[config.mk]
export PLATFORM = ihp-sg13g2
export DESIGN_NAME = nibble_demux_rx
export DESIGN_NICKNAME = d
export VERILOG_FILES = /design/src/rtl/ttl_pkg.sv /design/src/rtl/settle_timer.sv /design/src/rtl/nibble_demux_rx.sv
export SDC_FILE = /design/constraint.sdc
export NUM_CORES = 1
export LEC_CHECK = 0
export ABC_AREA = 1
export ABC_CLOCK_PERIOD_IN_PS = 1400
export BUFFER_PORTS_ARGS = -buffer_cell sg13g2_buf_4
export CORE_MARGIN = 35
export CORE_UTILIZATION = 42
export CTS_BUF_LIST = sg13g2_buf_4 sg13g2_buf_8
export CTS_CLUSTER_DIAMETER = 50
export DETAILED_ROUTE_END_ITERATION = 6
export GPL_ROUTABILITY_DRIVEN = 0
export HOLD_SLACK_MARGIN = 0.12
export PLACE_DENSITY = 0.65
export SLEW_MARGIN = 20
export SYNTH_ARGS = -nofsm -noshare
export SYNTH_HDL_FRONTEND = slang
export SYNTH_SLANG_ARGS = --single-unit
[constraint.sdc]
create_clock -name clk -period 1.4 [get_ports clk]
set_input_delay 0.28 -clock clk [delete_from_list [all_inputs] [get_ports clk]]
set_output_delay 0.28 -clock clk [all_outputs]
set_load 0.02 [all_outputs]
[src/rtl/ttl_pkg.sv]
// Shared definitions for receivers sitting on multiplexed 4-bit TTL buses:
// nibble-assembly FSM encoding, default settle time and a word-join helper.
package ttl_pkg;

    typedef enum logic {
        EXPECT_LO = 1'b0,
        EXPECT_HI = 1'b1
    } rx_state_e;

    localparam int unsigned SETTLE_DEFAULT = 2;

    function automatic logic [7:0] join_nibbles(input logic [3:0] hi, input logic [3:0] lo);
        return {hi, lo};
    endfunction

endpackage

[src/rtl/settle_timer.sv]
// Tracks how long the transmitter's select line has been stable and reports
// when the multiplexed bus may be sampled.
module settle_timer #(
    parameter int unsigned SETTLE = ttl_pkg::SETTLE_DEFAULT
) (
    input  logic clk_i,
    input  logic reset_ni,
    input  logic sel_i,
    output logic settled_o
);

    localparam int unsigned CW = (SETTLE > 0) ? $clog2(SETTLE + 1) : 1;
    localparam logic [CW-1:0] LOAD = CW'(SETTLE);

    logic          sel_q;
    logic [CW-1:0] cnt_q;
    logic [CW-1:0] cnt_d;
    logic [CW-1:0] eff;
    logic          change;

    // A change seen this cycle counts as the first settle cycle, so the bus is
    // usable exactly SETTLE cycles after the select line moved.
    always_comb begin
        change    = (sel_i != sel_q);
        eff       = change ? LOAD : cnt_q;
        settled_o = (eff == '0);
        cnt_d     = settled_o ? '0 : eff - CW'(1);
    end

    always_ff @(posedge clk_i or negedge reset_ni) begin
        if (!reset_ni) begin
            sel_q <= 1'b0;
            cnt_q <= LOAD;
        end else begin
            sel_q <= sel_i;
            cnt_q <= cnt_d;
        end
    end

endmodule

[src/rtl/nibble_demux_rx.sv]
// Receiver for the 74157-multiplexed nibble bus: settles, samples and pairs
// low/high nibbles into bytes presented through a one-entry output register.
module nibble_demux_rx
    import ttl_pkg::*;
#(
    parameter int unsigned SETTLE = SETTLE_DEFAULT
) (
    input  logic       clk,
    input  logic       reset_n,
    input  logic [3:0] bus,
    input  logic       mux_sel,
    input  logic       strobe,
    output logic [7:0] word,
    output logic       word_valid,
    input  logic       word_ready,
    output logic       seq_err,
    output logic       ovf_err,
    input  logic       err_clr,
    output rx_state_e  dbg_state_o
);

    logic settled;

    settle_timer #(
        .SETTLE(SETTLE)
    ) u_settle (
        .clk_i    (clk),
        .reset_ni (reset_n),
        .sel_i    (mux_sel),
        .settled_o(settled)
    );

    rx_state_e  state_q, state_d;
    logic [3:0] lo_q, lo_d;
    logic [7:0] word_q, word_d;
    logic       valid_q, valid_d;
    logic       seq_q, seq_d;
    logic       ovf_q, ovf_d;
    logic       pending_q, pending_d;
    logic       smp_vld_q, smp_vld_d;
    logic [3:0] smp_nib_q, smp_nib_d;
    logic       smp_sel_q, smp_sel_d;

    logic       take;
    logic       seq_set;
    logic       ovf_set;
    logic       complete;
    logic [7:0] new_word;

    // Sample stage: a strobe either lands now (bus settled) or waits as the
    // single pending request; a strobe on top of a pending one is an error.
    always_comb begin
        take      = settled & (strobe | pending_q);
        pending_d = pending_q;
        if (take) begin
            pending_d = 1'b0;
        end else if (strobe) begin
            pending_d = 1'b1;
        end
        smp_vld_d = take;
        smp_nib_d = take ? bus : smp_nib_q;
        smp_sel_d = take ? mux_sel : smp_sel_q;
    end

    always_comb begin
        state_d  = state_q;
        lo_d     = lo_q;
        seq_set  = strobe & pending_q;
        complete = 1'b0;
        new_word = join_nibbles(smp_nib_q, lo_q);
        if (smp_vld_q) begin
            unique case (state_q)
                EXPECT_LO: begin
                    if (!smp_sel_q) begin
                        lo_d    = smp_nib_q;
                        state_d = EXPECT_HI;
                    end else begin
                        seq_set = 1'b1;
                    end
                end
                EXPECT_HI: begin
                    if (smp_sel_q) begin
                        complete = 1'b1;
                        state_d  = EXPECT_LO;
                    end else begin
                        // A second low nibble restarts the pair with the newer value.
                        seq_set = 1'b1;
                        lo_d    = smp_nib_q;
                    end
                end
                default: state_d = EXPECT_LO;
            endcase
        end
    end

    // Output handshake: word is transferred on a cycle where word_valid and
    // word_ready are both high; a completion may refill the register in that
    // same cycle, otherwise a completion into a full register is dropped.
    always_comb begin
        word_d  = word_q;
        valid_d = valid_q;
        ovf_set = 1'b0;
        if (complete) begin
            if (!valid_q || word_ready) begin
                word_d  = new_word;
                valid_d = 1'b1;
            end else begin
                ovf_set = 1'b1;
            end
        end else if (valid_q && word_ready) begin
            valid_d = 1'b0;
        end
        seq_d = (seq_q & ~err_clr) | seq_set;
        ovf_d = (ovf_q & ~err_clr) | ovf_set;
    end

    always_ff @(posedge clk or negedge reset_n) begin
        if (!reset_n) begin
            state_q   <= EXPECT_LO;
            lo_q      <= '0;
            word_q    <= '0;
            valid_q   <= 1'b0;
            seq_q     <= 1'b0;
            ovf_q     <= 1'b0;
            pending_q <= 1'b0;
            smp_vld_q <= 1'b0;
            smp_nib_q <= '0;
            smp_sel_q <= 1'b0;
        end else begin
            state_q   <= state_d;
            lo_q      <= lo_d;
            word_q    <= word_d;
            valid_q   <= valid_d;
            seq_q     <= seq_d;
            ovf_q     <= ovf_d;
            pending_q <= pending_d;
            smp_vld_q <= smp_vld_d;
            smp_nib_q <= smp_nib_d;
            smp_sel_q <= smp_sel_d;
        end
    end

    assign word        = word_q;
    assign word_valid  = valid_q;
    assign seq_err     = seq_q;
    assign ovf_err     = ovf_q;
    assign dbg_state_o = state_q;

endmodule

; ---- After elaboration in Yosys (flattened, before gate mapping)
; Cells that the tools add are included.
[totals]
ff_bits = 26
input_bits = 10
out_inout_bits = 12
elab_cells = 52
[classes]
n_addsub = 1
n_eq_ne = 2
n_mux = 18
bitwise_logic = 10
n_reduce_logical = 9
[op_table]
columns = operator, count
row1 = 1-bit 2-to-1 mux, 14
row2 = 2-bit AND reduction, 3
row3 = 1-bit bitwise AND, 4
row4 = 2-bit 2-to-1 mux, 2
row5 = 4-bit 2-to-1 mux, 1
row6 = 2-bit nonzero test, 2
row7 = 1-bit NOT, 3
row8 = 1-bit OR, 3
row9 = 2-bit zero test, 1
row10 = "2-bit by 1-bit != test with 1-bit output, second input constant", 1
row11 = 1-bit case mux with 2 select lines, 1
row12 = "2-bit by 1-bit subtractor with 2-bit output, second input constant", 1
row13 = 1-bit logical AND, 1
row14 = 1-bit zero test, 1
row15 = 1-bit logical OR, 1
row16 = 1-bit != test, 1

; ---- Longest topological paths before layout
; Gate-level depths: netlist (run 1).
[depth]
depth_word = 5
mapped_depth = 6
depth_no_buf = 5

; ---- Hierarchy
; A second synthesis (run 1) with hierarchy kept.
[unflattened]
hier_cells = 107
area_unflattened_um2 = 1939.6
[by_module_without_submodules]
columns = mod, n_inst, cells_per_inst, area_each_um2, seq_area_each_um2
row1 = nibble_demux_rx, 1, 98, 1727.3, 1126.7
row2 = settle_timer, 1, 9, 212.3, 147.0

; ---- Least setup slack after synthesis (run 1)
; OpenSTA, ideal clock, no wires.
[synth_timing]
path_kind = input port to flip-flop
from = input port mux_sel
to = register smp_nib_q[0]
setup_ns = 0.120
arrival_ns = 0.795
required_ns = 1.280
slack_ns = 0.484
cell_stages = 4
path_buffers = 0
cell_sequence = xnor2_1 nand3_1 nand2_1 nand2_1
[synth_between]
elab_chain_len = 4
[synth_lines]
columns = element, line_no
row1 = "start, declared", nibble_demux_rx.sv:11  ; input logic mux_sel,
row2 = 1-bit != test, settle_timer.sv:24  ; change = (sel_i != sel_q);
row3 = 2-bit 2-to-1 mux, settle_timer.sv:25  ; eff = change ? LOAD : cnt_q;
row4 = 2-bit zero test, settle_timer.sv:26  ; settled_o = (eff == '0);
row5 = 1-bit bitwise AND, nibble_demux_rx.sv:53  ; take = settled & (strobe | pending_q);
row6 = "end signal, assigned", nibble_demux_rx.sv:138  ; smp_nib_q <= smp_nib_d;
row7 = "end, declared", nibble_demux_rx.sv:41  ; logic [3:0] smp_nib_q, smp_nib_d;
; No other way between the ends.
; A chain may end at the register's enable or synchronous reset.

; ---- Worst setup path after layout (run 1)
[layout_timing]
from = register state_q (netlist: dbg_state_o)
to = register word_q[4] (netlist: word[4])
[layout_between]
elab_chain_len = 3
[layout_lines]
columns = element, line_no
row1 = "start, declared", nibble_demux_rx.sv:33  ; rx_state_e state_q, state_d;
row2 = "start signal, assigned", nibble_demux_rx.sv:130  ; state_q <= state_d;
row3 = 1-bit 2-to-1 mux, nibble_demux_rx.sv:72  ; unique case (state_q)
row4 = 1-bit 2-to-1 mux, nibble_demux_rx.sv:71  ; if (smp_vld_q) begin
row5 = 2-bit AND reduction (no source line), n/a
row6 = "end signal, assigned", nibble_demux_rx.sv:132  ; word_q <= word_d;
row7 = "end, declared", nibble_demux_rx.sv:35  ; logic [7:0] word_q, word_d;
; No other way between the ends.

==> results of run 1 <==
-- synthesized netlist by cell type, drive strengths merged --
cell type,instances
a22oi,1
buf,1
dfrbpq,26
inv,14
nand2,28
nand2b,2
nand3,2
nand3b,1
nand4,5
nor2,2
nor2b,2
o21ai,15
xnor2,1
-- metal layers --
layer | vias up | share of wire
Metal3 | 2 | 0.49
Metal1 | 414 | -
Metal4 | 0 | 0.00095
Metal2 | 329 | 0.51
Metal5 | - | 0
-- area by class of cell --
cell class | instances | area [sq um] | share of cell area
sequential | 26 | 1270 | 0.552
multi-input combinational | 59 | 508 | 0.220
timing repair buffer | 29 | 363 | 0.157
inverter | 14 | 78.0 | 0.0338
clock buffer | 5 | 72.6 | 0.0315
clock inverter | 2 | 10.9 | 0.00472
-- power by group --
group | switching [mW] | internal, mW | total, mW
Sequential | 0.0697 | 1.27 | 1.34
Combinational | 0.200 | 0.179 | 0.378
Clock | 0.145 | 0.136 | 0.281
-- worst max-delay path by stage --
stage | depth (start not counted) | slack, ns | from | end
after CTS | 5 | 0.46 | dbg_state_o | word[4]
after global routing | 5 | 0.39 | dbg_state_o | word[4]
after floorplan | 4 | 0.48 | mux_sel | smp_nib_q[0]
final | 5 | 0.48 | dbg_state_o | word[4]
after detailed placement | 6 | 0.38 | strobe | smp_nib_q[1]
after global placement | 6 | 0.42 | strobe | smp_nib_q[0]
-- critical path, cell delays in order (launching register included) --
cell      delay (ns)
dfrbpq_1        0.21
nand2_1         0.08
nor2b_1         0.12
nand2_2         0.11
buf_1           0.16
o21ai_1         0.11
-- stage by stage --
stage | area [sq um] | hold slack (ns) | utilization | worst slack (ns)
floorplan | 1870 | 0.267 | - | 0.484
global placement | 2220 | 0.279 | 0.555 | 0.422
detailed placement | 2220 | 0.284 | 0.555 | 0.377
CTS | 2310 | 0.176 | 0.576 | 0.463
global route | 2310 | 0.171 | 0.576 | 0.391
finish | 2310 | 0.184 | 0.576 | 0.480
-- cells by family (layout without fill, tap and decap cells) --
| kind of cell | count (synthesis) | in the layout | share of synthesized area |
|---|---|---|---|
| xor+xnor | 1 | 1 | 0.00777 |
| simple gates | 42 | 42 | 0.185 |
| flops | 26 | 26 | 0.682 |
| buf+inv | 15 | 50 | 0.0466 |
| compound gates | 16 | 16 | 0.0786 |
-- sequential cells by signal, summed over array words and instances (netlist names) --
signal	flops
pending_q	1
ovf_err	1
smp_nib_q	4
u_settle.cnt_q	2
word_valid	1
dbg_state_o	1
smp_vld_q	1
word	8
seq_err	1
lo_q	4
u_settle.sel_q	1
smp_sel_q	1
==> impl_metrics.yaml, run 1 <==
status:
  outcome: "finished, final reports clean"
grt:
  antenna_found_initial: 0
  grtUsagemetal3: 0.0435
  grt-busiest-layer: "Metal2"
  grtUsagemetal2: 0.0588
  grt_pass1_vias: 796
  grt_max_degree: 9
  track_usage: 0.0252
  grtUsagemetal4: 0
  grt_pass1_wl_um: 4960
  grt-ovfl-total: 0
synthesis:
  synth_area_leaders: "dfrbpq_1, nand2_1, o21ai_1"
  synth_cells: 100
  yosysWarningCount: 1
  ys_seq_area_frac: 0.682
  avgSynthCellArea_sq_um: 18.7
  yosysTopAreaCellShare: 0.682
  syn-cell-area_sq_um: 1870
  synth_largest_area_cell: "dfrbpq_1"
  synth_cell_types: 16
  synth_nets: 110
  ys_ff_latch: 26
sta:
  drv_slew: 0
  fanout_violations: 0
  fin_crit_sh: 0.657
  fmax_mhz: 1090
  hold_violations: 0
  final.setup.tns_ns: 0
  tightestPinTransition_ns: 0.230
  slew_headroom: 0.908
  rsz0062_at_grt: "no"
  min_period_ns: 0.920
  setup_viol: 0
  skew_ns: 0.00238
drt:
  viasPerCell: 5.52
  routed_wl_um: 3150
  routedWlPerCell_um: 23.4
  drt-initial-drc-count: 26
  num_vias: 745
  wl_metal3_um: 1540
  wl_metal2_um: 1610
  dr.pass1.iters: 2
  postRouteAntennaNets: 0
  drcViolationCount: 0
  metal4_length_um: 3
worst_setup_path:
  arrival_ns: 0.98
  critical_path.max_fanout: 8
  crit_type: "reg2reg"
  crit_path_end_kind: "flop"
  crit_required_ns: 1.46
  worstSetupStartpointType: "flop"
  r2r_cells: 5
  reg2reg_setup_slack_ns: 0.48
  r2r-start: "dbg_state_o"
  reg2reg_to: "word[4]"
clocking:
  cts_made_buffers: 5
  cts.sinks: 26
  cts.clk_slew.worst_paths_ns: 0.05
  cts_setup_buffers: 0
  cts_hold_buffers: 0
  cts_max_path_buffers: 2
  cts_htree_levels: 2
  cts_tree: "built"
  worstSkewPairLatency_ns: 0.19
  root_buffer: "buf_4"
  cts_resized: 0
cells_and_area:
  drive_above_1_share: 0.215
  final_cell_mix: "nand2_1, buf_4, dfrbpq_1"
  mostFrequentLayoutCell: "nand2_1"
  area.growth.synth_to_final_pct: 23.4
  nFillCells: 222
  antenna_cells: 0
  layout.nets: 145
  final_cell_count_no_fill: 135
floorplanning:
  die_x_um: 137
  die_area_sq_um: 18700
  nWellTaps: 0
  rows: 16
  initial_core_util: 0.466
  coreArea_sq_um: 4010
  ioPinCount: 22
  fp.dieH_um: 137
power:
  p_leak_nw: 118
  p_total_mw: 2.00
  max-vdd-ir-drop_v: 0.0185
  cellPowerDensity_nw_per_um2: 869
placed_design:
  dp_cells: 128
  hpwl_um: 2620
  portBuffers: 21
min_path:
  hold_path_depth: 1
  min-delay-start: "mux_sel"
  hp-class: "in2reg"
  hold_end: "u_settle.sel_q"
run:
  max_cap_violations: 0
No activity file was read; power rests on OpenSTA's default activity.
==> inputs of run 2 (changes only) <==
--- a/config.mk
+++ b/config.mk
@@ -6,7 +6,7 @@
 export NUM_CORES = 1
 export LEC_CHECK = 0
 export ABC_AREA = 1
-export ABC_CLOCK_PERIOD_IN_PS = 1400
+export ABC_CLOCK_PERIOD_IN_PS = 900
 export BUFFER_PORTS_ARGS = -buffer_cell sg13g2_buf_4
 export CORE_MARGIN = 35
 export CORE_UTILIZATION = 42
==> constraint.sdc (replaced) <==
create_clock -name clk -period 0.9 [get_ports clk]
set_input_delay 0.18 -clock clk [delete_from_list [all_inputs] [get_ports clk]]
set_output_delay 0.18 -clock clk [all_outputs]
set_load 0.02 [all_outputs]
==> run 2 against run 1 <==
Against the previous run: cell area increased by 1.7%; die area unchanged; total power increased by 57%; global-route usage increased by 0.11 points; clock skew increased by 0.00081 ns; setup slack got worse by 0.39 ns; maximum frequency increased by 13%; largest cell class unchanged; clock power increased by 60%; critical path type unchanged; core utilization increased by 0.95 points; register-to-register slack got worse by 0.39 ns; first-iteration DRC count unchanged; via count decreased by 3.4%; critical endpoint unchanged.
==> impl_metrics.yaml, run 2 (synthesis gave the netlist of run 1 again) <==
cells_and_area:
  antenna_cells: 0
  area.growth.synth_to_final_pct: 25.4
  final_cell_mix: "nand2_1, buf_4, dfrbpq_1"
  layout.nets: 148
  largest_reg_flops: 8
  fin_area_sq_um: 2340
  mostFrequentLayoutCell: "nand2_1"
  final_cell_count_no_fill: 138
  drive_above_1_share: 0.232
sta:
  slew_headroom: 0.916
  drv_slew: 0
  setup_ws_ns: 0.0862
  tightestPinTransition_ns: 0.211
  fin_hold_ws_ns: 0.142
  fin_crit_sh: 0.904
  min_period_ns: 0.814
  fmax_mhz: 1230
  hold_violations: 0
  rsz0062_at_grt: "no"
  fanout_violations: 0
  final.setup.tns_ns: 0
  skew_ns: 0.00320
  setup_viol: 0
worst_setup_path:
  arrival_ns: 0.88
  path_buf_inv: 1
  reg2reg_setup_slack_ns: 0.09
  crit_type: "reg2reg"
  crit_slowest_cell: "dfrbpq_1"
  crit_path_end_kind: "flop"
  critical_path.max_fanout: 6
  cpLargestDelayFamily: "simple AND/OR/NAND/NOR gates"
  worstSetupStartpointType: "flop"
  crit_required_ns: 0.97
  path_cells: "nand2_1 -> nor2b_2 -> nand2_2 -> buf_2 -> o21ai_1"
  cpPeakStageDelay_ns: 0.21
drt:
  drt-initial-drc-count: 26
  num_vias: 720
  postRouteAntennaNets: 0
  viasPerCell: 5.22
  dr.pass1.iters: 2
  drcViolationCount: 0
  routedWlPerCell_um: 23.8
  routed_wl_um: 3280
clocking:
  cts.clk_slew.worst_paths_ns: 0.05
  cts_max_path_buffers: 2
  cts_htree_levels: 2
  cts_tree: "built"
  cts_made_buffers: 5
  worstSkewPairLatency_ns: 0.20
  cts.sinks: 26
  root_buffer: "buf_4"
grt:
  grt_max_degree: 9
  grt_pass1_vias: 801
  grt-ovfl-total: 0
  grt_pass1_wl_um: 5150
  antenna_found_initial: 0
  track_usage: 0.0263
power:
  cellPowerDensity_nw_per_um2: 1340
  p_leak_nw: 116
  max-vdd-ir-drop_v: 0.0134
floorplanning:
  die_area_sq_um: 18700
  coreArea_sq_um: 4010
  fp.dieH_um: 137
  initial_core_util: 0.466
  ioPinCount: 22
  rows: 16
  nWellTaps: 0
  die_x_um: 137
placed_design:
  hpwl_um: 2610
  dp_cells: 130
  place_area_sq_um: 2240
  pre_cts_slack_ns: 0.0440
  portBuffers: 21
run:
  max_cap_violations: 0
min_path:
  hp-class: "in2reg"
status:
  outcome: "finished, final reports clean"
==> run 2: cell types whose count changed in the layout (fill, tap and decap cells not counted) <==
cell	change
nor2b_1	-1
dlygate4sd3_1	+1
buf_2	+2
nor2b_2	+1
==> run 2: area by class of cell <==
class / count / area (sq um)
Sequential cell: 26 / 1270
Clock inverter: 2 / 10.9
Fill cell: 228 / 1660
Multi-Input combinational cell: 59 / 512
Timing Repair Buffer: 32 / 397
Clock buffer: 5 / 72.6
Inverter: 14 / 78.0
==> run 2: worst register-to-register path, stage delays in order (launching register included) <==
cell,delay (ns)
dfrbpq_1,0.21
nand2_1,0.10
nor2b_2,0.08
nand2_2,0.09
buf_2,0.12
o21ai_1,0.09
==> run 2: metrics by stage <==
step | utilization | power, mW
after floorplan | - | 2.39
after global placement | 0.559 | 2.71
after detailed placement | 0.559 | 2.72
after CTS | 0.584 | 3.18
after global routing | 0.585 | 3.29
final | 0.585 | 3.14
==> run 2: power breakdown <==
group          switching (mW)  internal, mW  total (mW)
Clock                   0.237         0.212       0.449
Combinational           0.310         0.286       0.595
Sequential              0.109          1.98        2.09
Total                   0.656          2.48        3.14
==> run 2: path summary, 6_finish.rpt <==
kind                       depth (start not counted)              to         from
setup / recovery                                   5         word[4]  dbg_state_o
hold / removal                                     2         ovf_err      err_clr
hold reg to reg                                    2         word[2]      word[2]
setup reg to reg                                   5         word[4]  dbg_state_o
min in group asynchronous                          1  u_settle.sel_q      reset_n
max in group asynchronous                          2         word[2]      reset_n
==> run 2: what timing repair did <==
action	in CTS	in global routing
hold buffers	1	0
endpoints found under the setup margin	0	7
setup buffers	0	0
endpoints found under the hold margin	1	0
gates resized for setup	0	2
==> run 2: metal layers <==
layer | GRT usage | up-vias | share of wire | wire length [um]
Metal4 | 0 | 0 | 0 | 0
Metal2 | 0.0615 | 295 | 0.53 | 1730
Metal5 | 0 | - | 0 | 0
Metal1 | - | 425 | - | -
Metal3 | 0.0452 | 0 | 0.47 | 1550
==> inputs of run 3 (changes only) <==
--- a/config.mk
+++ b/config.mk
@@ -5,7 +5,6 @@
 export SDC_FILE = /design/constraint.sdc
 export NUM_CORES = 1
 export LEC_CHECK = 0
-export ABC_AREA = 1
 export ABC_CLOCK_PERIOD_IN_PS = 900
 export BUFFER_PORTS_ARGS = -buffer_cell sg13g2_buf_4
 export CORE_MARGIN = 35
@@ -15,7 +14,7 @@
 export DETAILED_ROUTE_END_ITERATION = 6
 export GPL_ROUTABILITY_DRIVEN = 0
 export HOLD_SLACK_MARGIN = 0.12
-export PLACE_DENSITY = 0.65
+export PLACE_DENSITY = 0.66
 export SLEW_MARGIN = 20
 export SYNTH_ARGS = -nofsm -noshare
 export SYNTH_HDL_FRONTEND = slang
==> run 3 against run 2 <==
Against the previous run: count of clock-buffer cells in the layout unchanged; clock skew about the same; core utilization decreased by 0.52 points; sequential cell count unchanged; critical path depth decreased by 2; sequential power increased by 5%; setup slack got worse by 0.025 ns; synthesized area decreased by 2.7%; global-route usage decreased by 0.22 points; total power increased by 8.2%; sequential share of layout area increased by 1.3 points; maximum frequency decreased by 3.0%; largest cell class unchanged; highest routed layer is now Metal4.
==> impl_metrics.yaml, run 3 <==
drt:
  drt-initial-drc-count: 21
  routed_wl_um: 3050
  drcViolationCount: 0
  dr.pass1.iters: 3
  viasPerCell: 5.54
  postRouteAntennaNets: 0
  routedWlPerCell_um: 29.1
  num_vias: 582
clocking:
  root_buffer: "buf_4"
  cts_htree_levels: 2
  cts_made_buffers: 5
  cts_tree: "built"
  cts_max_path_buffers: 2
  cts.clk_slew.worst_paths_ns: 0.05
  cts.sinks: 26
  worstSkewPairLatency_ns: 0.19
floorplanning:
  rows: 16
  coreArea_sq_um: 3950
  die_x_um: 136
  ioPinCount: 22
  initial_core_util: 0.460
  die_area_sq_um: 18400
  fp.dieH_um: 136
  nWellTaps: 0
synthesis:
  synth_comb_area_leader: "multiplexers"
  synth-compound-area-share: 0.0180
  synth_area_leaders: "dfrbpq_1, mux2_1, nand2b_1"
  syn-cell-area_sq_um: 1820
  synth_largest_area_cell: "dfrbpq_1"
  yosysWarningCount: 1
  ys.flop_type: "dfrbpq_1"
  ys_ff_latch: 26
  synth.most_common_cell: "dfrbpq_1"
  yosys.area_share.simple: 0.0719
  synth_xor_area_frac: 0.0160
  synth_cell_types: 17
  ys_seq_area_frac: 0.701
  synthTopCellsByCount: "dfrbpq_1, mux2_1, nand2b_1"
  muxShareOfSynthArea: 0.170
  synth_cells: 66
  synth_nets: 76
  avgSynthCellArea_sq_um: 27.5
  yosysTopAreaCellShare: 0.701
worst_setup_path:
  cpLargestDelayFamily: "simple AND/OR/NAND/NOR gates"
  r2r-start: "u_settle.sel_q"
  crit_type: "reg2reg"
  path_cells: "xnor2_1 -> and4_2 -> mux2_1"
  cpPeakStageDelay_ns: 0.27
  critical_path.max_fanout: 6
  r2r_cells: 3
  crit_slowest_cell: "and4_2"
  arrival_ns: 0.92
  crit_path_end_kind: "flop"
  crit_required_ns: 0.98
  path_buf_inv: 0
  worstSetupStartpointType: "flop"
  reg2reg_setup_slack_ns: 0.06
  reg2reg_to: "smp_sel_q"
cells_and_area:
  antenna_cells: 0
  drive_above_1_share: 0.286
  final_cell_count_no_fill: 105
  area.growth.synth_to_final_pct: 25.9
  nFillCells: 196
  final_cell_mix: "buf_4, dfrbpq_1, mux2_1"
  final_util: 0.580
  largest_reg_flops: 8
  fin_area_sq_um: 2290
  layout.nets: 115
sta:
  fanout_violations: 0
  final.setup.tns_ns: 0
  tightestPinTransition_ns: 0.197
  fin_crit_sh: 0.932
  setup_ws_ns: 0.0614
  skew_ns: 0.00289
  fmax_mhz: 1190
  min_period_ns: 0.839
  fin_hold_ws_ns: 0.150
  rsz0062_at_grt: "no"
  setup_viol: 0
  drv_slew: 0
  hold_violations: 0
  slew_headroom: 0.921
min_path:
  min-delay-start: "mux_sel"
  hold_end: "u_settle.sel_q"
  hold_path_depth: 2
  hp-class: "in2reg"
power:
  max-vdd-ir-drop_v: 0.00797
  cellPowerDensity_nw_per_um2: 1480
  p_leak_nw: 122
  p_total_mw: 3.39
grt:
  grt_pass1_vias: 650
  grt_max_degree: 9
  antenna_found_initial: 0
  grt_pass1_wl_um: 4490
  track_usage: 0.0241
  grt-ovfl-total: 0
placed_design:
  hpwl_um: 2410
  portBuffers: 21
  pre_cts_slack_ns: -0.0489
  place_area_sq_um: 2200
  dp_cells: 97
status:
  outcome: "finished, final reports clean"
run:
  max_cap_violations: 0
## run 3: cell count changes in the layout (fill, tap and decap cells not counted), sizes merged, moves of 2 or more
| cell | delta |
|---|---|
| nand2b | +2 |
| nand2 | -27 |
| nand4 | -5 |
| mux2 | +17 |
| inv | -12 |
| buf | +3 |
| o21ai | -13 |
## run 3: cell type report
type,instances,area [sq um],area share
Clock buffer,5,72.6,0.0317
Timing Repair Buffer,34,419,0.183
Sequential cell,26,1270,0.556
Multi-Input combinational cell,36,503,0.219
Inverter,2,10.9,0.00475
Clock inverter,2,10.9,0.00475
## run 3: kinds of logic after synthesis
kind of cell	after synthesis
mux	17
xor+xnor	2
flops	26
simple gates	14
compound gates	3
buf+inv	4
## run 3: how the worst max path moves through the flow
stage                    from      endpoint  depth (start not counted)  slack [ns]
2_1_floorplan     dbg_state_o       word[0]                          4        0.02
3_3_place_gp          mux_sel  smp_nib_q[3]                          4       -0.03
3_5_place_dp          mux_sel     smp_sel_q                          4       -0.05
4_1_cts        u_settle.sel_q  smp_nib_q[2]                          3        0.03
5_1_grt        u_settle.sel_q  smp_nib_q[2]                          3        0.02
6_report       u_settle.sel_q     smp_sel_q                          3        0.06
## run 3: power breakdown
group / internal, mW / switching [mW] / total [mW]
clock: 0.212 / 0.242 / 0.454
sequential: 2.06 / 0.133 / 2.19
combinational: 0.446 / 0.302 / 0.747
## run 3: metal layers
metal	GRT usage	routed length (um)	up-vias
Metal1	-	-	325
Metal3	0.0438	1450	2
Metal5	0	0	-
Metal2	0.0534	1600	255
Metal4	0	1	0
## run 3: worst register-to-register path, stage by stage (launching register included)
cell	delay [ns]
dfrbpq_1	0.19
xnor2_1	0.09
and4_2	0.27
mux2_1	0.18
## run 3: repair_timing
item | in CTS | in global routing
gates resized for setup | 0 | 1
setup buffers | 0 | 1
setup endpoints to repair | 0 | 7
hold buffers | 0 | 0
